File: config.mk
export PLATFORM = asap7
export DESIGN_NAME = seg_display_scheduler
export DESIGN_NICKNAME = d
export VERILOG_FILES = /design/src/rtl/seg_display_scheduler.sv
export SDC_FILE = /design/constraint.sdc
export NUM_CORES = 1
export LEC_CHECK = 0
export BUFFER_PORTS_ARGS = -buffer_cell BUFx2_ASAP7_75t_R
export CORE_ASPECT_RATIO = 2
export CORE_MARGIN = 2
export CORE_UTILIZATION = 60
export CORNER = BC
export CTS_BUF_LIST = BUFx16f_ASAP7_75t_R
export DETAILED_ROUTE_END_ITERATION = 8
export GPL_ROUTABILITY_DRIVEN = 1
export GPL_TIMING_DRIVEN = 0
export PLACE_DENSITY = 0.82
export SLEW_MARGIN = 10
export SYNTH_ARGS = -nofsm -noshare
export SYNTH_HDL_FRONTEND = slang
export SYNTH_SLANG_ARGS = --single-unit
File: constraint.sdc
# times in ps, capacitances in fF
create_clock -name clk -period 280 [get_ports clk]
set_input_delay 56 -clock clk [delete_from_list [all_inputs] [get_ports clk]]
set_output_delay 56 -clock clk [all_outputs]
set_load 3 [all_outputs]
File: src/rtl/seg_display_scheduler.sv
// Time-multiplexed 4-digit common-anode 7-segment driver with inter-digit blanking,
// frame-aligned value updates through a single-entry valid/ready pending register.
module seg_display_scheduler #(
    parameter int TICK_DIV  = 100000,
    parameter int BLANK_CYC = 1000
) (
    input  logic        clk,
    input  logic        rst,
    input  logic [15:0] val_in,
    input  logic [3:0]  dp_in,
    input  logic        lz_en,
    input  logic        val_valid,
    output logic        val_ready,
    output logic        frame_done,
    output logic [6:0]  seg,
    output logic        dp,
    output logic [3:0]  an
);

    localparam int MAX_CYC = (TICK_DIV > BLANK_CYC) ? TICK_DIV : BLANK_CYC;
    localparam int CNT_W   = (MAX_CYC > 1) ? $clog2(MAX_CYC) : 1;

    localparam logic [CNT_W-1:0] TICK_LAST  = CNT_W'(TICK_DIV - 1);
    localparam logic [CNT_W-1:0] BLANK_LAST = CNT_W'(BLANK_CYC - 1);

    localparam logic [0:0] ST_BLANK = 1'b0;
    localparam logic [0:0] ST_DRIVE = 1'b1;

    logic [0:0]       state;
    logic [1:0]       idx;
    logic [CNT_W-1:0] cnt;

    logic [15:0] shadow_val;
    logic [3:0]  shadow_dp;
    logic [15:0] pend_val;
    logic [3:0]  pend_dp;
    logic        pend_full;

    logic        cnt_last;
    logic        boundary;
    logic [3:0]  cur_nib;
    logic [3:0]  zero_from;
    logic        suppress;
    logic [6:0]  seg_nxt;
    logic        dp_nxt;
    logic [3:0]  an_nxt;

    function automatic logic [6:0] hex_decode(input logic [3:0] nib);
        logic [6:0] s;
        case (nib)
            4'h0: s = 7'b1000000;
            4'h1: s = 7'b1111001;
            4'h2: s = 7'b0100100;
            4'h3: s = 7'b0110000;
            4'h4: s = 7'b0011001;
            4'h5: s = 7'b0010010;
            4'h6: s = 7'b0000010;
            4'h7: s = 7'b1111000;
            4'h8: s = 7'b0000000;
            4'h9: s = 7'b0010000;
            4'hA: s = 7'b0001000;
            4'hB: s = 7'b0000011;
            4'hC: s = 7'b1000110;
            4'hD: s = 7'b0100001;
            4'hE: s = 7'b0000110;
            default: s = 7'b0001110;
        endcase
        return s;
    endfunction

    assign val_ready = !pend_full;
    assign cnt_last  = (state == ST_BLANK) ? (cnt == BLANK_LAST) : (cnt == TICK_LAST);
    assign boundary  = (state == ST_DRIVE) && (idx == 2'd3) && cnt_last;

    assign cur_nib = shadow_val[{idx, 2'b00} +: 4];

    // zero_from[i]: nibbles i..3 of the shadow value are all zero
    assign zero_from[3] = (shadow_val[15:12] == 4'h0);
    assign zero_from[2] = zero_from[3] && (shadow_val[11:8] == 4'h0);
    assign zero_from[1] = zero_from[2] && (shadow_val[7:4] == 4'h0);
    assign zero_from[0] = zero_from[1] && (shadow_val[3:0] == 4'h0);

    assign suppress = lz_en && (idx != 2'd0) && zero_from[idx];

    always_comb begin
        // NOTE: every output of this block gets a default first, so no path can infer a latch.
        an_nxt  = 4'b1111;
        seg_nxt = 7'b1111111;
        dp_nxt  = 1'b1;
        if (state == ST_DRIVE) begin
            an_nxt  = ~(4'b0001 << idx);
            dp_nxt  = ~shadow_dp[idx];
            seg_nxt = suppress ? 7'b1111111 : hex_decode(cur_nib);
        end
    end

    always_ff @(posedge clk or posedge rst) begin
        if (rst) begin
            state <= ST_BLANK;
            idx   <= 2'd0;
            cnt   <= '0;
        end else if (cnt_last) begin
            // NOTE: sequential state uses non-blocking assignments so every register samples pre-edge values.
            cnt   <= '0;
            state <= ~state;
            if (state == ST_DRIVE) begin
                idx <= idx + 2'd1;
            end
        end else begin
            cnt <= cnt + 1'b1;
        end
    end

    // A value accepted on the boundary cycle waits for the next boundary, since pend_full was still 0.
    always_ff @(posedge clk or posedge rst) begin
        if (rst) begin
            shadow_val <= 16'h0000;
            shadow_dp  <= 4'b0000;
            pend_val   <= 16'h0000;
            pend_dp    <= 4'b0000;
            pend_full  <= 1'b0;
        end else if (boundary && pend_full) begin
            shadow_val <= pend_val;
            shadow_dp  <= pend_dp;
            pend_full  <= 1'b0;
        end else if (val_valid && !pend_full) begin
            pend_val  <= val_in;
            pend_dp   <= dp_in;
            pend_full <= 1'b1;
        end
    end

    always_ff @(posedge clk or posedge rst) begin
        if (rst) begin
            an         <= 4'b1111;
            seg        <= 7'b1111111;
            dp         <= 1'b1;
            frame_done <= 1'b0;
        end else begin
            an         <= an_nxt;
            seg        <= seg_nxt;
            dp         <= dp_nxt;
            frame_done <= boundary;
        end
    end

endmodule

File: asap7_excerpts/config.mk
# Some lines of asap7/config.mk
# The design's config.mk overrides what is set with ?=.
export DONT_USE_CELLS          = *x1p*_ASAP7* *xp*_ASAP7*
export DONT_USE_CELLS          += SDF* ICG*
export MIN_ROUTING_LAYER       ?= M2
export MIN_CLK_ROUTING_LAYER   ?= M4
export MAX_ROUTING_LAYER       ?= M7
File: asap7_excerpts/tech.lef
# Some lines of asap7/lef/asap7_tech_1x_201209.lef
LAYER M2
  TYPE ROUTING ;
  DIRECTION HORIZONTAL ;
  WIDTH 0.018 ;
  PITCH 0.045 0.036 ;
END M2
LAYER M3
  TYPE ROUTING ;
  DIRECTION VERTICAL ;
  PITCH 0.036 ;
  WIDTH 0.018 ;
END M3
LAYER M4
  TYPE ROUTING ;
  DIRECTION HORIZONTAL ;
  PITCH 0.048 ;
  WIDTH 0.024 ;
END M4
LAYER M5
  TYPE ROUTING ;
  DIRECTION VERTICAL ;
  PITCH 0.048 ;
  WIDTH 0.024 ;
END M5
LAYER M6
  TYPE ROUTING ;
  DIRECTION HORIZONTAL ;
  PITCH 0.064 ;
  WIDTH 0.032 ;
END M6
LAYER M7
  TYPE ROUTING ;
  DIRECTION VERTICAL ;
  PITCH 0.064 ;
  WIDTH 0.032 ;
  TYPE ROUTING ;
  DIRECTION VERTICAL ;
END M7
# Some lines of asap7/lef/asap7sc7p5t_28_R_1x_220121a.lef
SITE asap7sc7p5t
  CLASS CORE ;
  SIZE 0.054 BY 0.270 ;
END asap7sc7p5t
File: asap7_excerpts/setRC.tcl
# Some lines of asap7/setRC.tcl
# Resistance in kohm and capacitance in fF, per um of wire. Final timing uses extracted values instead.
set_layer_rc -layer M2 -resistance 4.62311E-02 -capacitance 1.84542E-01
set_layer_rc -layer M3 -resistance 3.63251E-02 -capacitance 1.53955E-01
set_layer_rc -layer M4 -resistance 2.03083E-02 -capacitance 1.89434E-01
set_layer_rc -layer M5 -resistance 1.93005E-02 -capacitance 1.71593E-01
set_layer_rc -layer M6 -resistance 1.18619E-02 -capacitance 1.76146E-01
set_layer_rc -layer M7 -resistance 1.25311E-02 -capacitance 1.47030E-01
set_wire_rc -signal -resistance 3.23151E-02 -capacitance 1.73323E-01
set_wire_rc -clock -resistance 5.13971E-02 -capacitance 1.44549E-01
File: asap7_excerpts/cells.lib
/* Excerpt of the cell library that the flow read, with its values unchanged. Cells: for some kinds
   of gate, the type with the most total area after synthesis (run 1). It also covers part of the
   worst setup path after layout (run 1). Some of that path's arcs have their delay table, in full.
   Units and nominal conditions, the same in each file, are given once. Everything else is left out.
   */
/* asap7/lib/NLDM/asap7sc7p5t_INVBUF_RVT_FF_nldm_220122.lib.gz */
library (asap7sc7p5t_INVBUF_RVT_FF_nldm_211120) {
  delay_model : table_lookup;
  capacitive_load_unit (1,ff);
  leakage_power_unit : "1pW";
  time_unit : "1ps";
  voltage_unit : "1V";
  nom_temperature : 0;
  nom_voltage : 0.77;
  operating_conditions (PVT_0P77V_0C) {
    process : 1;
    temperature : 0;
    voltage : 0.77;
  }
  cell (INVx1_ASAP7_75t_R) {
    area : 0.04374;
    leakage_power () {
      value : 32.6162;
    }
    pin (Y) {
      direction : output;
      function : "!A";
    }
    pin (A) {
      direction : input;
      capacitance : 0.683716;
      rise_capacitance : 0.683678;
      fall_capacitance : 0.683716;
    }
  }
}
/* asap7/lib/NLDM/asap7sc7p5t_OA_RVT_FF_nldm_211120.lib.gz */
library (asap7sc7p5t_OA_RVT_FF_nldm_211120) {
  cell (OA21x2_ASAP7_75t_R) {
    area : 0.10206;
    leakage_power () {
      value : 118.393;
    }
    pin (Y) {
      direction : output;
      function : "(A1 * B) + (A2 * B)";
    }
    pin (A1) {
      direction : input;
      capacitance : 0.618357;
      rise_capacitance : 0.61012;
      fall_capacitance : 0.618357;
    }
    pin (A2) {
      direction : input;
      capacitance : 0.64849;
      rise_capacitance : 0.64849;
      fall_capacitance : 0.648421;
    }
    pin (B) {
      direction : input;
      capacitance : 0.636321;
      rise_capacitance : 0.636321;
      fall_capacitance : 0.629252;
    }
  }
}
/* asap7/lib/NLDM/asap7sc7p5t_SIMPLE_RVT_FF_nldm_211120.lib.gz */
library (asap7sc7p5t_SIMPLE_RVT_FF_nldm_250407) {
  lu_table_template (delay_template_7x7) {
    variable_1 : input_net_transition;
    variable_2 : total_output_net_capacitance;
  }
  cell (NAND2x1_ASAP7_75t_R) {
    area : 0.08748;
    cell_leakage_power : 73.0228;
    leakage_power () {
      value : 73.0228;
    }
    pin (Y) {
      direction : output;
      function : "(!A) + (!B)";
    }
    pin (A) {
      direction : input;
      capacitance : 1.07898;
      rise_capacitance : 1.07898;
      fall_capacitance : 1.04531;
    }
    pin (B) {
      direction : input;
      capacitance : 1.08055;
      rise_capacitance : 1.07894;
      fall_capacitance : 1.08055;
    }
  }
  cell (OR4x1_ASAP7_75t_R) {
    area : 0.10206;
    cell_leakage_power : 68.2901;
    leakage_power () {
      value : 68.2901;
    }
    pin (Y) {
      direction : output;
      function : "(A) + (B) + (C) + (D)";
    }
    pin (A) {
      direction : input;
      capacitance : 0.65693;
      rise_capacitance : 0.65693;
      fall_capacitance : 0.65538;
    }
    pin (B) {
      direction : input;
      capacitance : 0.613645;
      rise_capacitance : 0.602144;
      fall_capacitance : 0.613645;
    }
    pin (C) {
      direction : input;
      capacitance : 0.612334;
      rise_capacitance : 0.599666;
      fall_capacitance : 0.612334;
    }
    pin (D) {
      direction : input;
      capacitance : 0.630443;
      rise_capacitance : 0.61667;
      fall_capacitance : 0.630443;
    }
  }
  cell (OR5x1_ASAP7_75t_R) {
    area : 0.11664;
    pin (Y) {
      direction : output;
      function : "(A) + (B) + (C) + (D) + (E)";
      timing () {
        related_pin : "D";
        timing_sense : positive_unate;
        timing_type : combinational;
        cell_fall (delay_template_7x7) {
          index_1 ("5, 10, 20, 40, 80, 160, 320");
          index_2 ("0.72, 1.44, 2.88, 5.76, 11.52, 23.04, 46.08");
          values ( \
            "31.0154, 34.1902, 39.3472, 47.8413, 62.5728, 89.858, 143.277", \
            "31.9488, 35.1254, 40.2692, 48.7728, 63.4906, 90.7866, 144.206", \
            "33.6021, 36.7786, 41.9195, 50.4247, 65.15, 92.4509, 145.871", \
            "36.3921, 39.5975, 44.7668, 53.2798, 68.0244, 95.3381, 148.739", \
            "40.2084, 43.5131, 48.8743, 57.6098, 72.5667, 99.9795, 153.383", \
            "46.3699, 49.8347, 55.3851, 64.3203, 79.5006, 107.21, 160.851", \
            "57.3596, 61.1592, 67.1435, 76.5934, 92.1576, 120.086, 173.673" \
          );
        }
      }
    }
    pin (A) {
      direction : input;
      capacitance : 0.56734;
      rise_capacitance : 0.56734;
      fall_capacitance : 0.565436;
    }
    pin (B) {
      direction : input;
      capacitance : 0.522478;
      rise_capacitance : 0.511084;
      fall_capacitance : 0.522478;
    }
    pin (C) {
      direction : input;
      capacitance : 0.520474;
      rise_capacitance : 0.508527;
      fall_capacitance : 0.520474;
    }
    pin (D) {
      direction : input;
      capacitance : 0.52088;
      rise_capacitance : 0.508005;
      fall_capacitance : 0.52088;
    }
    pin (E) {
      direction : input;
      capacitance : 0.561649;
      rise_capacitance : 0.547954;
      fall_capacitance : 0.561649;
    }
  }
}
/* asap7/lib/NLDM/asap7sc7p5t_SEQ_RVT_FF_nldm_220123.lib */
library (asap7sc7p5t_SEQ_RVT_FF_nldm_220123) {
  lu_table_template (delay_template_7x7) {
    variable_1 : input_net_transition;
    variable_2 : total_output_net_capacitance;
  }
  cell (DFFASRHQNx1_ASAP7_75t_R) {
    area : 0.37908;
    leakage_power () {
      value : 190.671;
    }
    pin (QN) {
      direction : output;
      function : "IQN";
      timing () {
        related_pin : "CLK";
        timing_sense : non_unate;
        timing_type : rising_edge;
        cell_fall (delay_template_7x7) {
          index_1 ("5, 10, 20, 40, 80, 160, 320");
          index_2 ("0.72, 1.44, 2.88, 5.76, 11.52, 23.04, 46.08");
          values ( \
            "36.5224, 40.4407, 46.7566, 56.3899, 71.9257, 99.6584, 153.253", \
            "38.0546, 41.9779, 48.2945, 57.9249, 73.4601, 101.169, 154.744", \
            "40.8568, 44.7739, 51.0991, 60.73, 76.2625, 103.966, 157.508", \
            "45.0069, 48.9207, 55.2367, 64.8754, 80.4174, 108.155, 161.747", \
            "50.5199, 54.4289, 60.7485, 70.3828, 85.9414, 113.695, 167.257", \
            "57.7569, 61.6462, 67.9493, 77.5765, 93.1119, 120.851, 174.49", \
            "66.8251, 70.6945, 76.9778, 86.5942, 102.135, 129.85, 183.41" \
          );
        }
      }
    }
    pin (CLK) {
      direction : input;
      capacitance : 0.503152;
      rise_capacitance : 0.503152;
      fall_capacitance : 0.502958;
    }
    pin (D) {
      direction : input;
      capacitance : 0.623429;
      rise_capacitance : 0.623429;
      fall_capacitance : 0.620511;
    }
    pin (RESETN) {
      direction : input;
      capacitance : 0.802909;
      rise_capacitance : 0.802909;
      fall_capacitance : 0.800303;
    }
    pin (SETN) {
      direction : input;
      capacitance : 1.16446;
      rise_capacitance : 1.16211;
      fall_capacitance : 1.16446;
    }
    ff (IQN,IQNN) {
      clear : "!SETN";
      clocked_on : "CLK";
      next_state : "!D";
      preset : "!RESETN";
    }
  }
}
### Word level (Yosys, flattened, before mapping)

Memory sizes are Yosys's and may differ from the RTL's.
Index checks and enable logic that the tools add are counted.

* $mul: 0
* div/mod/pow operators: 0
* bitwise logic cells: 4
* muxes and demuxes: 12
* eq/ne operators: 3
* add/subtract/negate cells: 2
* shift-type cells: 2
* order comparisons: 1
* reductions and logical operators: 18

Operators with widths (count)
* 17-bit by 1-bit adder with 17-bit output, second input constant: 1
* 17-bit by 10-bit == test with 1-bit output, second input constant: 1
* 17-bit == test, second input constant: 1
* 17-bit 2-to-1 mux: 1
* 4-bit zero test: 4
* 16-bit by 5-bit indexed part select with 4-bit output: 1
* 7-bit 2-to-1 mux: 2
* 1-bit logical AND: 9
* 1-bit 2-to-1 mux: 6
* 1-bit binary-select mux with 2-bit select: 2
* 4-bit 2-to-1 mux: 1
* 4-bit inverter: 1
* 2-bit AND reduction: 2
* 2-bit nonzero test: 2
* 1-bit by 2-bit left shift with 4-bit output, first input constant: 1
* 2-bit by 3-bit less-than comparator with 1-bit output, second input constant: 1
* 1-bit inverter: 3
* 2-bit by 1-bit adder with 2-bit output, second input constant: 1
* 2-bit == test, second input constant: 1
* 1-bit zero test: 1

* ROM bits: 112
* bits in latches: 0
* input port bits: 24
* logic and storage cells: 55
* memory bits (writable): 0
* memories: 1
* output and inout port bits: 14
* register bits: 74

Memory list
* (name not given): words 16, width 7, rd ports 1, clocked after Yosys merged registers in 0, write ports 0, RTL line 50 `case (nib)`

### Depth between registers and ports, before layout

Gate-level depths: netlist (run 1).

* depth in word-level cells: 9
* gate-level depth with buffers: 7
* gate-level depth less buffers: 5

### Least setup slack after synthesis (run 1)

OpenSTA, ideal clock, no wires.

* path type: register to register
* from: reg cnt[3]
* to: reg cnt[15]
* arrival time: 201.0 ps
* path buffers: 1
* cell stages (with the launch flop): 7
* setup time: 14.8 ps
* path slack: 64.2 ps
* clock period less this slack: 215.8 ps
* cell sequence: DFFASRHQNx1 OR5x1 BUFx3 OR4x2 OR3x1 OAI21x1 OA211x2

* longest elaborated chain between the ends: 3
* elaborated cells between the ends (all ways): 5
* those cells by class: 1 x add/sub; 2 x eq/ne; 2 x mux

RTL lines
* start: declaration: RTL line 31 `logic [CNT_W-1:0] cnt;`
* start signal: assignment: RTL line 110 `cnt <= cnt + 1'b1;`
* parallel branches: the longest is 2 deep, another holds 17-bit by 1-bit adder with 17-bit output
* 17-bit 2-to-1 mux (*): RTL line 102 `end else if (cnt_last) begin`

Mark *: on every way between the ends.
A chain may end at the register's enable or synchronous reset.

### Worst setup path after layout (run 1)

Same ends and word-level chain as after synthesis.

### Cells and area after synthesis (run 1), for the excerpt's cell types

Cells by type
* DFFASRHQNx1: count 74, area of all instances 28.052 sq um
* OA21x2: count 42, area of all instances 4.287 sq um
* NAND2x1: count 40, area of all instances 3.499 sq um
* OR4x1: count 29, area of all instances 2.960 sq um
* INVx1: count 63, area of all instances 2.756 sq um
* OR5x1: count 3, area of all instances 0.350 sq um
* other types (29): count 120, area of all instances 12.772 sq um
* total: count 371, area of all instances 54.675 sq um

### Slew, load and delay along the final worst setup path (run 1)

Loads are pin plus wire capacitance. Wire resistance can move a delay away from a plain table lookup.

* path type: register to register
* clock arrival at the launching flip-flop: 36.8 ps

Arc by arc
* DFFASRHQNx1: pins CLK->QN, transitions rise->fall, input wire delay 0.0 ps, slew at the input 8.1 ps, load capacitance 5.06 fF, arc delay 54.7 ps
* OR5x1: pins D->Y, transitions fall->fall, input wire delay 0.7 ps, slew at the input 39.5 ps, load capacitance 0.71 fF, arc delay 36.3 ps
* BUFx3: pins A->Y, transitions fall->fall, input wire delay 0.0 ps, slew at the input 11.3 ps, load capacitance 6.24 fF, arc delay 18.2 ps
* OR4x2: pins C->Y, transitions fall->fall, input wire delay 1.2 ps, slew at the input 15.1 ps, load capacitance 5.74 fF, arc delay 41.0 ps
* OR3x1: pins C->Y, transitions fall->fall, input wire delay 0.5 ps, slew at the input 24.2 ps, load capacitance 2.83 fF, arc delay 29.5 ps
* OAI21x1: pins A2->Y, transitions fall->rise, input wire delay 0.2 ps, slew at the input 19.9 ps, load capacitance 0.60 fF, arc delay 10.2 ps
* OA211x2: pins B->Y, transitions rise->rise, input wire delay 0.1 ps, slew at the input 14.7 ps, load capacitance 0.68 fF, arc delay 20.5 ps

* arrival time: 249.9 ps
* data required time: 302.1 ps
* path slack: 52.2 ps

==> results.md, run 1 <==
- Initial core utilization: 61.7%
- Number of global-route vias before repair: 3555
- Maximum net fanout on the critical path: 7
- Count of buffers inserted at the top-level ports: 37
- Remaining global-route overflow: 0
- Unrepaired setup endpoints after global routing: no
- Number of gates resized after CTS: 0
- Power density over the cells: 11500 mW/mm²
- Relative contribution of combinational cells to total power: 3.8%
- Clock transition time at the flip-flop clock pins of the worst setup and hold paths: 9 ps
- Topmost layer with routed signal wires: M5
- Fraction of final layout cells sized beyond drive strength 1: 33.1%
- Largest net degree at the start of global routing: 39
- Area growth syn-to-layout: 23.1%
- Detail Route M3 WL: 586 µm
- Result of the run: completed
- Actual transition at the worst max-transition pin: 50.3 ps
- Vias after detailed routing: 3627
- # setup viols final: 0
- Worst path arrival time: 250 ps
- Worst clock skew: 3.36 ps
- Crit path capture type: register
- Count of maximum capacitance violations: 0
- Clock period minus final worst setup slack: 228 ps
- Switching Fraction: 24.3%
- Routability-driven placement congestion ratio: 0.563
- Post-Route WL: 1.00 mm
- Avg Vias per Cell: 6.08
- FF-to-FF setup slack: 52 ps
- Antenna-violating nets left: 0
- Power spent charging and discharging nets: 188 µW
- Setup bufs post-CTS: 0
- Dpl cells: 581
- Core outline area: 88.6 µm²
- Final setup TNS: 0 ps
- Distinct cell type count of the synthesized netlist: 35
- Antenna diodes: 0
- Min setup slack post-route: 52.2 ps
- Wire length of the first global-routing pass: 1.65 mm
- Required @ worst endpoint: 302 ps
- Category of the critical setup timing path: reg2reg
- Int Power: 585 µW
- Area of the mapped netlist: 54.7 µm²
- Mean instance size in the synthesized netlist: 0.147 µm²
- Clock Path Buffers: 2
- Place WS: 54.9 ps
- Number of cells in the finished layout apart from fillers: 597
- Worst-skew pair later-pin latency: 38 ps
- Number of fill cells: 450
- Height of the chip: 17.5 µm
- Element type at the critical path start: register
- DIE WIDTH: 10.8 µm
- M2 Wirelength: 300 µm
- Achievable Freq: 4.39 GHz
- Fraction of synthesis flops using an asynchronous set or reset pin: 100%
- Die area: 188 µm²
- CTS tree: built
- # DRC: 0
- Length of routed M4 wiring: 53 µm
- Static leakage: 38.5 nW
- Power share of the sequential group: 36.0%
- Number of hold buffers added after CTS: 0
- Final period util: 81.4%
- Core Rows: 49
- Wire length per cell: 1.68 µm
- Biggest area consumer among synthesized cells: DFFASRHQNx1_ASAP7_75t_R
- Slew Limit Fails: 0
- Number of warning messages in the yosys log: 1
- Class of the worst hold path: in2async
- Initial drt markers: 76
- Final hold vios: 0
- Top-area cell type share of the netlist area: 51.3%
- CTS sink cnt: 74
- Cell chosen for the clock root: BUFx16f_ASAP7_75t_R
- Post-synthesis cell count: 371
- Number of placed I/O pins: 38
- H-tree depth: 3
- Final standard cell utilization of the core: 76.0%
- GRT Total Usage: 6.79%
- Slew headroom: 84.3%
- Biggest area contributors in the synthesized netlist: DFFASRHQNx1_ASAP7_75t_R 51%, OA21x2_ASAP7_75t_R 7.8%, NAND2x1_ASAP7_75t_R 6.4%, OR4x1_ASAP7_75t_R 5.4%, INVx1_ASAP7_75t_R 5.0%
- Number of CTS-inserted buffers: 9
- Flip-flop and latch count after synthesis: 74
- DRT Pass-1 Iters: 3
- Final Net Count: 518
- Prevailing post-synth register cell: DFFASRHQNx1_ASAP7_75t_R
- Post-detail-place hpwl: 783 µm
- Largest voltage drop on the vdd net: 5.24 mV
- Portion of the post-synthesis area used by sequential elements: 51.3%
- Portion of total power attributed to the clock network: 60.2%
-- through the flow --
| stage | hold slack, ps | power (mW) | cell area [µm²] |
|---|---|---|---|
| after CTS | 25.8 | 0.775 | 67.3 |
| after global routing | 25.5 | 0.788 | 67.3 |
| after global placement | 41.7 | 0.310 | 63.4 |
| after detailed placement | 43.0 | 0.312 | 64.1 |
| final | 24.7 | 0.773 | 67.3 |
| after floorplan | 40.1 | 0.301 | 57.9 |
-- critical path, stage by stage (launching register included) --
cell                     delay, ps
DFFASRHQNx1_ASAP7_75t_R         55
OR5x1_ASAP7_75t_R               36
BUFx3_ASAP7_75t_R               18
OR4x2_ASAP7_75t_R               41
OR3x1_ASAP7_75t_R               29
OAI21x1_ASAP7_75t_R             10
OA211x2_ASAP7_75t_R             20
-- power groups by stage --
stage                     Combinational [mW]  Sequential, mW  Clock (mW)
after CTS                             0.0291           0.279       0.467
after floorplan                       0.0163           0.284           0
after global placement                0.0248           0.285           0
after detailed placement              0.0290           0.283           0
final                                 0.0294           0.278       0.466
after global routing                  0.0314           0.278       0.479
-- synth_stat cells (all sizes together) (6+ instances only) --
library cell and count:
NOR2 6, OR2 10, XNOR2 7, DFFASRHQN 74, OA211 13, OR4 30
NAND2 40, AND3 7, OA21 42, OR3 11, INV 64, AND2 7
OAI21 8, BUF 22
-- final timing paths --
| check | to | depth (start not counted) | startpoint |
|---|---|---|---|
| max in group asynchronous | dp | 3 | rst |
| setup / recovery | cnt[15] | 6 | cnt[3] |
| setup reg to reg | cnt[15] | 6 | cnt[3] |
| min in group clk | pend_val[0] | 2 | val_in[0] |
| hold reg to reg | cnt[0] | 0 | cnt[0] |
| hold / removal | an[1] | 2 | rst |
-- metal layers --
metal | track usage (%) | up-vias
M3 | 15.8 | 161
M5 | 3.58 | 0
M7 | 0 | -
M2 | 11.7 | 2007
M4 | 1.57 | 50
M6 | 0 | 0
M1 | - | 1409
-- placed cells by master (no fill, tap or decap), types with 2 or more instances in the layout --
master                   instances
XOR2x2_ASAP7_75t_R               3
TIEHIx1_ASAP7_75t_R             74
AO21x1_ASAP7_75t_R               4
AND2x2_ASAP7_75t_R               7
OR5x1_ASAP7_75t_R                3
OR4x1_ASAP7_75t_R               29
XNOR2x2_ASAP7_75t_R              6
DFFASRHQNx1_ASAP7_75t_R         74
INVx2_ASAP7_75t_R                5
OR2x2_ASAP7_75t_R               10
AO31x2_ASAP7_75t_R               2
OA21x2_ASAP7_75t_R              42
OA211x2_ASAP7_75t_R             13
AND3x1_ASAP7_75t_R               7
OR3x1_ASAP7_75t_R               10
NOR2x1_ASAP7_75t_R               6
OAI21x1_ASAP7_75t_R              8
BUFx2_ASAP7_75t_R               55
AO221x1_ASAP7_75t_R              5
BUFx3_ASAP7_75t_R                4
INVx1_ASAP7_75t_R               65
NAND2x1_ASAP7_75t_R             40
BUFx16f_ASAP7_75t_R             11
AND4x1_ASAP7_75t_R               3
-- layout make-up --
| cell class | instances | area, µm² | area share (%) |
|---|---|---|---|
| Buffer | 22 | 1.66 | 2.47 |
| Clock buffer | 9 | 2.89 | 4.29 |
| Clock inverter | 7 | 0.365 | 0.541 |
| Inverter | 64 | 2.84 | 4.22 |
| Multi-Input combinational cell | 210 | 22.1 | 32.8 |
| Sequential cell | 74 | 28.1 | 41.7 |
| Tap cell | 98 | 2.86 | 4.24 |
| Tie cell | 74 | 3.24 | 4.81 |
| Timing Repair Buffer | 39 | 3.34 | 4.96 |
-- state kept, by name, summed over array words and instances (netlist names) --
name	cells
an	4
cnt	17
dp	1
frame_done	1
idx	2
pend_dp	4
pend_full	1
pend_val	16
seg	7
shadow_dp	4
shadow_val	16
state	1
-- logic make-up (layout without fill, tap and decap cells) --
logic type	count (synthesis)	in the layout	synth area share, %
DFF	74	74	51.3
and+or+nand+nor	119	119	20.3
other	1	74	0.0800
buffers and inverters	86	141	8.21
adders and majority gates	1	1	0.240
xor gates and xnor gates	10	10	2.96
AOI/OAI and AO/OA	80	80	16.9
Note: power is estimated with default switching activity, not from simulation.
==> run 2, diff against run 1 <==
Settings changed: ABC_AREA set to 1, CORE_UTILIZATION 60 to 61, PLACE_DENSITY 0.82 to 0.83.
Clock period 280 ps to 210 ps, I/O delays scaled along.
==> results.md, run 2 <==
- Portion of total power attributed to the clock network: 57.3% (-2.9 points)
- CTS tree: built
- Fraction of synthesis flops using an asynchronous set or reset pin: 100% (unchanged)
- Category of the critical setup timing path: reg2reg
- Class of the worst hold path: in2reg
- Antenna-violating nets left: 0 (unchanged)
- Number of placed I/O pins: 38 (unchanged)
- Worst path arrival time: 229 ps (-21 ps)
- Int Power: 832 µW (+42%)
- Result of the run: completed
- Largest register by flop count: cnt
- Distinct cell type count of the synthesized netlist: 36 (+2.9%)
- Count of maximum capacitance violations: 0 (unchanged)
- Top Registers: cnt: 17 flops, pend_val: 16 flops, shadow_val: 16 flops
- Topmost layer with routed signal wires: M5
- Antenna diodes: 0 (unchanged)
- Slew Limit Fails: 0 (unchanged)
- Total buffers and inverters traversed by the critical path: 3 (+2)
- Core Rows: 53 (+8.2%)
- Post-Route WL: 1.05 mm (+4.5%)
- Power share of the sequential group: 36.0% (about the same)
- Power spent charging and discharging nets: 301 µW (+60%)
- Top library cells by usage in the layout, fill and taps aside: 80 x INVx1_ASAP7_75t_R, 74 x DFFASRHQNx1_ASAP7_75t_R, 74 x TIEHIx1_ASAP7_75t_R
- Worst-path cell chain: BUFx12f > INVx5 > NOR2x2 > AOI22x1 > NAND2x2 > NAND2x2 > NAND2x1 > INVx1 > AOI21x1 > NAND2x2
- FF-to-FF setup slack: 5 ps (-47 ps)
- Launch point of the worst hold path: val_in[0]
- Initial core utilization: 62.7% (+1.0 points)
- Portion of the post-synthesis area used by sequential elements: 43.2% (-8.1 points)
- Cell chosen for the clock root: BUFx16f_ASAP7_75t_R
- Height of the chip: 18.6 µm (+6.2%)
- Area of the mapped netlist: 64.9 µm² (+19%)
- Number of cells in the finished layout apart from fillers: 696 (+17%)
- Maximum net fanout on the critical path: 9 (+2)
- M2 Wirelength: 306 µm (+2.0%)
- Achievable Freq: 4.88 GHz (+11%)
- Biggest area contributors in the synthesized netlist: DFFASRHQNx1_ASAP7_75t_R 43%, NOR2x1_ASAP7_75t_R 6.3%, NOR2x2_ASAP7_75t_R 5.6%, INVx1_ASAP7_75t_R 5.5%, NOR3x1_ASAP7_75t_R 5.4%
- Place WS: 0.148 ps (-54.7 ps)
- Switching Fraction: 26.6% (+2.3 points)
- Core outline area: 104 µm² (+17%)
- Worst-skew pair later-pin latency: 38 ps (about the same)
- Detail Route M3 WL: 666 µm (+14%)
- Commonest non-fill, non-tap cell in the layout: INVx1_ASAP7_75t_R
- Clock transition time at the flip-flop clock pins of the worst setup and hold paths: 10 ps (about the same)
- Post-detail-place hpwl: 850 µm (+8.5%)
- Largest net degree at the start of global routing: 75 (+92%)
- Vias after detailed routing: 3803 (+4.9%)
- Post-synthesis cell count: 452 (+22%)
- Count of buffers inserted at the top-level ports: 37 (unchanged)
- Final period util: 97.6% (+16 points)
- GRT Total Usage: 6.46% (-0.33 points)
- Cell type group with the largest total delay on the critical path: simple AND/OR/NAND/NOR gates
- H-tree depth: 3 (unchanged)
- Biggest area consumer among synthesized cells: DFFASRHQNx1_ASAP7_75t_R
- Number of CTS-inserted buffers: 9 (unchanged)
- Die area: 210 µm² (+12%)
- Worst clock skew: 3.93 ps (+0.569 ps)
- Number of global-route vias before repair: 3875 (+9.0%)
- DIE WIDTH: 11.3 µm (+5.1%)
- # DRC: 0 (unchanged)
- Max reg flops: 17 (unchanged)
- Delay of the slowest cell on the worst path: 47 ps (-7 ps)
- Final Net Count: 609 (+18%)
- Flip-flop and latch count after synthesis: 74 (unchanged)
- Required @ worst endpoint: 234 ps (-68 ps)
- Power density over the cells: 14400 mW/mm² (+25%)
- Min setup slack post-route: 4.99 ps (-47.2 ps)
- Top-area cell type share of the netlist area: 43.2% (-8.1 points)
- Prevailing post-synth register cell: DFFASRHQNx1_ASAP7_75t_R
- Avg Vias per Cell: 5.46 (-10%)
- # setup viols final: 0 (unchanged)
- Remaining global-route overflow: 0 (unchanged)
- Area growth syn-to-layout: 21.3%
- Most frequent cells after synthesis: 81 x INVx1_ASAP7_75t_R, 74 x DFFASRHQNx1_ASAP7_75t_R, 47 x NOR2x1_ASAP7_75t_R, 37 x NAND2x1_ASAP7_75t_R, 31 x AO21x1_ASAP7_75t_R
- Mean instance size in the synthesized netlist: 0.144 µm² (-2.5%)
- Worst R2R Start: idx[0]
- Final hold vios: 0 (unchanged)
- Dominant cell by count in the synthesized netlist: INVx1_ASAP7_75t_R
- Dpl cells: 668 (+15%)
- Worst r2r path cells: 10 (+4)
- Relative contribution of combinational cells to total power: 6.6% (+2.8 points)
- Wire length of the first global-routing pass: 1.76 mm (+6.9%)
- Slowest library cell on the worst path: DFFASRHQNx1_ASAP7_75t_R
- Most frequent cell on the critical path: NAND2x2_ASAP7_75t_R
- Actual transition at the worst max-transition pin: 266 ps (+216 ps)
- Static leakage: 43.7 nW (+14%)
- DRT Pass-1 Iters: 4 (+1)
- Initial drt markers: 76 (unchanged)
- Crit path capture type: register
- Fraction of final layout cells sized beyond drive strength 1: 26.3% (-6.8 points)
- Clock period minus final worst setup slack: 205 ps (-22.8 ps)
- R2r endpoint: seg[1]
- Slew headroom: 16.8% (-68 points)
- Routability-driven placement congestion ratio: 0.564 (+0.23%)
- Element type at the critical path start: register
- Wire length per cell: 1.51 µm (-10%)
- Largest voltage drop on the vdd net: 6.82 mV (+30%)
- Number of warning messages in the yosys log: 1 (unchanged)
- Cell depth of the worst min-delay path: 2
- Length of routed M4 wiring: 47 µm (-11%)
- Clock Path Buffers: 2 (unchanged)
- CTS sink cnt: 74 (unchanged)
- WHS Endpoint: pend_val[0]
## run 2: cell count changes after synthesis, sizes merged, moves of 11 or more
| cell | change |
|---|---|
| AOI21 | +26 |
| INV | +27 |
| NOR2 | +66 |
| OR4 | -29 |
| AO21 | +27 |
| OA21 | -40 |
| OR3 | -11 |
| OA211 | -13 |
| NOR3 | +22 |
## run 2: layout make-up
| cell class | count | area (µm²) |
|---|---|---|
| fillers | 483 | 24.8 |
| inverters | 91 | 4.36 |
| plain buffers | 17 | 1.94 |
| clock inverters | 7 | 0.539 |
| flip-flops and latches | 74 | 28.1 |
| well taps | 106 | 3.09 |
| tie cells | 74 | 3.24 |
| multi-input cells | 269 | 30.8 |
| repair buffers | 49 | 3.86 |
| clock buffers | 9 | 2.89 |
## run 2: worst max-delay path by stage
stage	start	to	slack (ps)	cells after the start
global placement	idx[0]	seg[1]	2	10
floorplan	idx[0]	seg[1]	16	10
global route	state	idx[0]	-0.1	9
CTS	idx[0]	seg[1]	1	10
finish	idx[0]	seg[1]	5	10
detailed placement	idx[0]	seg[1]	0.1	10
## run 2: kinds of logic (layout without fill, tap and decap cells)
family | count (synthesis) | in the layout | synth area share (%)
XOR/XNOR | 9 | 9 | 2.25
buffers and inverters | 108 | 173 | 9.59
AND/OR/NAND/NOR | 177 | 177 | 31.0
other | 1 | 74 | 0.0674
AO/OA/AOI/OAI | 83 | 83 | 13.9
flip-flops | 74 | 74 | 43.2
## run 2: worst register-to-register path: stages (launching register included)
cell	delay, ps
DFFASRHQNx1_ASAP7_75t_R	47
BUFx12f_ASAP7_75t_R	20
INVx5_ASAP7_75t_R	14
NOR2x2_ASAP7_75t_R	13
AOI22x1_ASAP7_75t_R	20
NAND2x2_ASAP7_75t_R	18
NAND2x2_ASAP7_75t_R	15
NAND2x1_ASAP7_75t_R	14
INVx1_ASAP7_75t_R	11
AOI21x1_ASAP7_75t_R	11
NAND2x2_ASAP7_75t_R	8
## run 2: timing repair
| item | CTS | global route |
|---|---|---|
| setup buffers | 2 | 10 |
| setup endpoints to repair | 18 | 35 |
| gates cloned | 0 | 0 |
| pin swaps | 2 | 10 |
| hold buffers | 0 | 0 |
| gates resized for setup | 0 | 10 |
## run 2: stage by stage
stage	hold WS (ps)	util (%)	power, mW	area [µm²]	setup TNS (ps)
6_report	17.3	76.1	1.13	78.8	0
5_1_grt	15.5	76.1	1.16	78.8	-0.134
4_1_cts	16.1	74.9	1.14	77.5	0
3_5_place_dp	38.9	71.4	0.489	73.9	0
3_3_place_gp	36.7	71.4	0.488	73.9	0
2_1_floorplan	35.0	-	0.474	68.1	0
## run 2: per-layer routing
metal,vias up,global-route usage [%]
M7,-,0
M3,101,16.5
M2,2092,10.6
M4,27,1.71
M1,1583,-
M6,0,0
M5,0,1.79
## run 2: power groups by stage
stage / Combinational, mW / Sequential (mW) / Clock (mW)
6_report: 0.0753 / 0.408 / 0.649
3_5_place_dp: 0.0747 / 0.415 / 0
5_1_grt: 0.0803 / 0.409 / 0.672
3_3_place_gp: 0.0737 / 0.414 / 0
4_1_cts: 0.0749 / 0.408 / 0.653
2_1_floorplan: 0.0612 / 0.413 / 0
==> run 3, diff against run 2 <==
Settings changed: ABC_AREA 1 to not set, CORE_UTILIZATION 61 to 60, GPL_ROUTABILITY_DRIVEN 1 to not set, PLACE_DENSITY 0.83 to 0.82.
Clock period 210 ps to 220 ps, I/O delays scaled along.
==> results.md, run 3 (synthesis results as in run 1) <==
- Place WS: -3.76 ps (-3.91 ps)
- Worst clock skew: 3.80 ps (-0.132 ps)
- Clock period minus final worst setup slack: 220 ps (+14.9 ps)
- Die area: 188 µm² (-10%)
- Result of the run: completed
- Number of fill cells: 479 (-0.83%)
- Register Area: 28.1 µm² (unchanged)
- Launch point of the worst hold path: val_valid
- Required @ worst endpoint: 242 ps (+7 ps)
- Count of maximum capacitance violations: 0 (unchanged)
- Largest register by flop count: cnt
- Slew headroom: 17.1% (+0.35 points)
- Combined area of the multi-input logic cells: 22.1 µm² (-28%)
- Largest voltage drop on the vdd net: 7.16 mV (+5.0%)
- Top library cells by usage in the layout, fill and taps aside: 74 x DFFASRHQNx1_ASAP7_75t_R, 74 x TIEHIx1_ASAP7_75t_R, 62 x INVx1_ASAP7_75t_R
- Number of CTS-inserted buffers: 9 (unchanged)
- Class of the worst hold path: in2reg
- Largest net degree at the start of global routing: 75 (unchanged)
- Remaining global-route overflow: 0 (unchanged)
- Unrepaired setup endpoints after global routing: yes
- Number of placed I/O pins: 38 (unchanged)
- Antenna diodes: 0 (unchanged)
- Delay of the slowest cell on the worst path: 47 ps (about the same)
- Final standard cell utilization of the core: 76.4% (+0.34 points)
- H-tree depth: 3 (unchanged)
- Worst path arrival time: 241 ps (+12 ps)
- Static leakage: 39.4 nW (-9.9%)
- Count of buffers inserted at the top-level ports: 37 (unchanged)
- Routability-driven placement congestion ratio: 0.565 (+0.14%)
- Final hold vios: 0 (unchanged)
- Area growth syn-to-layout: 23.8%
- Wire length per cell: 1.70 µm (+13%)
- Actual transition at the worst max-transition pin: 265 ps (-1.13 ps)
- Post-Route WL: 1.03 mm (-2.1%)
- # setup viols final: 0 (unchanged)
- GRT Total Usage: 6.73% (+0.26 points)
- Core Rows: 49 (-7.5%)
- Final period util: 99.9% (+2.3 points)
- Slew Limit Fails: 0 (unchanged)
- Power density over the cells: 14700 mW/mm² (+2.3%)
- Cell chosen for the clock root: BUFx16f_ASAP7_75t_R
- Number of hold buffers added after CTS: 0 (unchanged)
- Core outline area: 88.6 µm² (-14%)
- Avg Vias per Cell: 6.21 (+14%)
- Clock transition time at the flip-flop clock pins of the worst setup and hold paths: 8 ps (-2 ps)
- DRT Pass-1 Iters: 4 (unchanged)
- Category of the critical setup timing path: reg2reg
- Clock Path Buffers: 2 (unchanged)
- Element type at the critical path start: register
- Initial drt markers: 97 (+28%)
- Number of global-route vias before repair: 3490 (-9.9%)
- Wire length of the first global-routing pass: 1.62 mm (-8.0%)
- Vias after detailed routing: 3760 (-1.1%)
- First element of the critical path: cnt[6]
- Slowest library cell on the worst path: DFFASRHQNx1_ASAP7_75t_R
- Length of routed M4 wiring: 64 µm (+36%)
- Detail Route M3 WL: 609 µm (-8.6%)
- Top Registers: cnt: 17 flops, pend_val: 16 flops, shadow_val: 16 flops
- Maximum net fanout on the critical path: 10 (+1)
- Worst-skew pair later-pin latency: 38 ps (about the same)
- # DRC: 0 (unchanged)
- Min setup slack post-route: 0.142 ps (-4.85 ps)
- Antenna-violating nets left: 0 (unchanged)
- Achievable Freq: 4.55 GHz (-6.8%)
- Fraction of final layout cells sized beyond drive strength 1: 34.9% (+8.6 points)
- CTS sink cnt: 74 (unchanged)
- Max reg flops: 17 (unchanged)
- Initial core utilization: 61.7% (-1.0 points)
- Post-detail-place hpwl: 768 µm (-9.6%)
- Worst-path cell chain: OR2x2 > OR4x1 > AO221x2 > NOR3x1 > BUFx2 > OA21x2
- M2 Wirelength: 312 µm (+2.0%)
- Worst R2R Start: cnt[6]
- Height of the chip: 17.5 µm (-5.9%)
- CTS tree: built
- Crit path capture type: register
- DIE WIDTH: 10.8 µm (-4.8%)
- Final Net Count: 526 (-14%)
[run 3: changes by cell type in the layout (fill, tap and decap cells not counted), sizes merged, moves of 6 or more]
cell   before  now
NOR2       72    6
INV        98   71
NAND2      50   40
AOI21      27    1
OR3         0   11
OA21        2   42
OR4         1   30
NOR3       23    1
OA211       0   13
XNOR2       1    7
AO21       31    4
OR2         0   10
[run 3: final timing paths]
path	endpoint	slack [ps]	cells past startpoint
setup / recovery	shadow_val[8]	0.1	6
hold / removal	pend_full	21	3
setup reg to reg	shadow_val[8]	0.1	6
hold reg to reg	pend_full	48	1
max in group asynchronous	dp	50	2
min in group asynchronous	shadow_val[9]	62	2
[run 3: cell type report]
cell class | instances | share of cell area (%)
inverter | 64 | 4.20
tie | 74 | 4.78
clock buffer | 9 | 4.27
sequential | 74 | 41.4
timing repair buffer | 47 | 5.28
tap | 98 | 4.22
clock inverter | 7 | 0.689
buffer | 22 | 2.46
multi-input combinational | 210 | 32.7
[run 3: stage by stage]
stage / TNS, ps / hold WS (ps) / std cells / cell area (µm²) / total power, mW
3_3_place_gp: -2.72 / 41.8 / 579 / 63.4 / 0.393
5_1_grt: -23.4 / 20.3 / 605 / 67.7 / 1.01
6_report: 0 / 21.0 / 605 / 67.7 / 0.996
3_5_place_dp: -3.76 / 42.7 / 579 / 63.4 / 0.393
4_1_cts: -1.95 / 19.7 / 600 / 67.2 / 0.997
2_1_floorplan: 0 / 40.1 / 444 / 57.9 / 0.382
[run 3: routing by layer]
layer | part of all wire, % | vias up | GRT usage, %
M5 | 4.0 | 0 | 2.48
M7 | 0 | - | 0
M2 | 30 | 2117 | 11.8
M4 | 6.2 | 33 | 2.03
M3 | 59 | 184 | 16.0
M6 | 0 | 0 | 0
M1 | - | 1426 | -
[run 3: power by group]
group / internal (mW) / leakage, nW / total (mW) / switching, mW
sequential: 0.355 / 8.48 / 0.355 / 0
clock: 0.383 / 3.23 / 0.608 / 0.225
combinational: 0.00776 / 27.7 / 0.0326 / 0.0248
total: 0.746 / 39.4 / 0.996 / 0.250
[run 3: timing repair]
action / in CTS / in global routing
setup endpoints to repair: 21 / 20
setup buffers: 5 / 5
gates resized for setup: 1 / 0
pin swaps: 0 / 1
[run 3: critical path, delay by kind of cell (launching register included)]
| family | cells | cell delay, ps |
|---|---|---|
| simple gates | 3 | 73 |
| compound gates | 2 | 53 |
| buf+inv | 1 | 27 |
| flops | 1 | 47 |
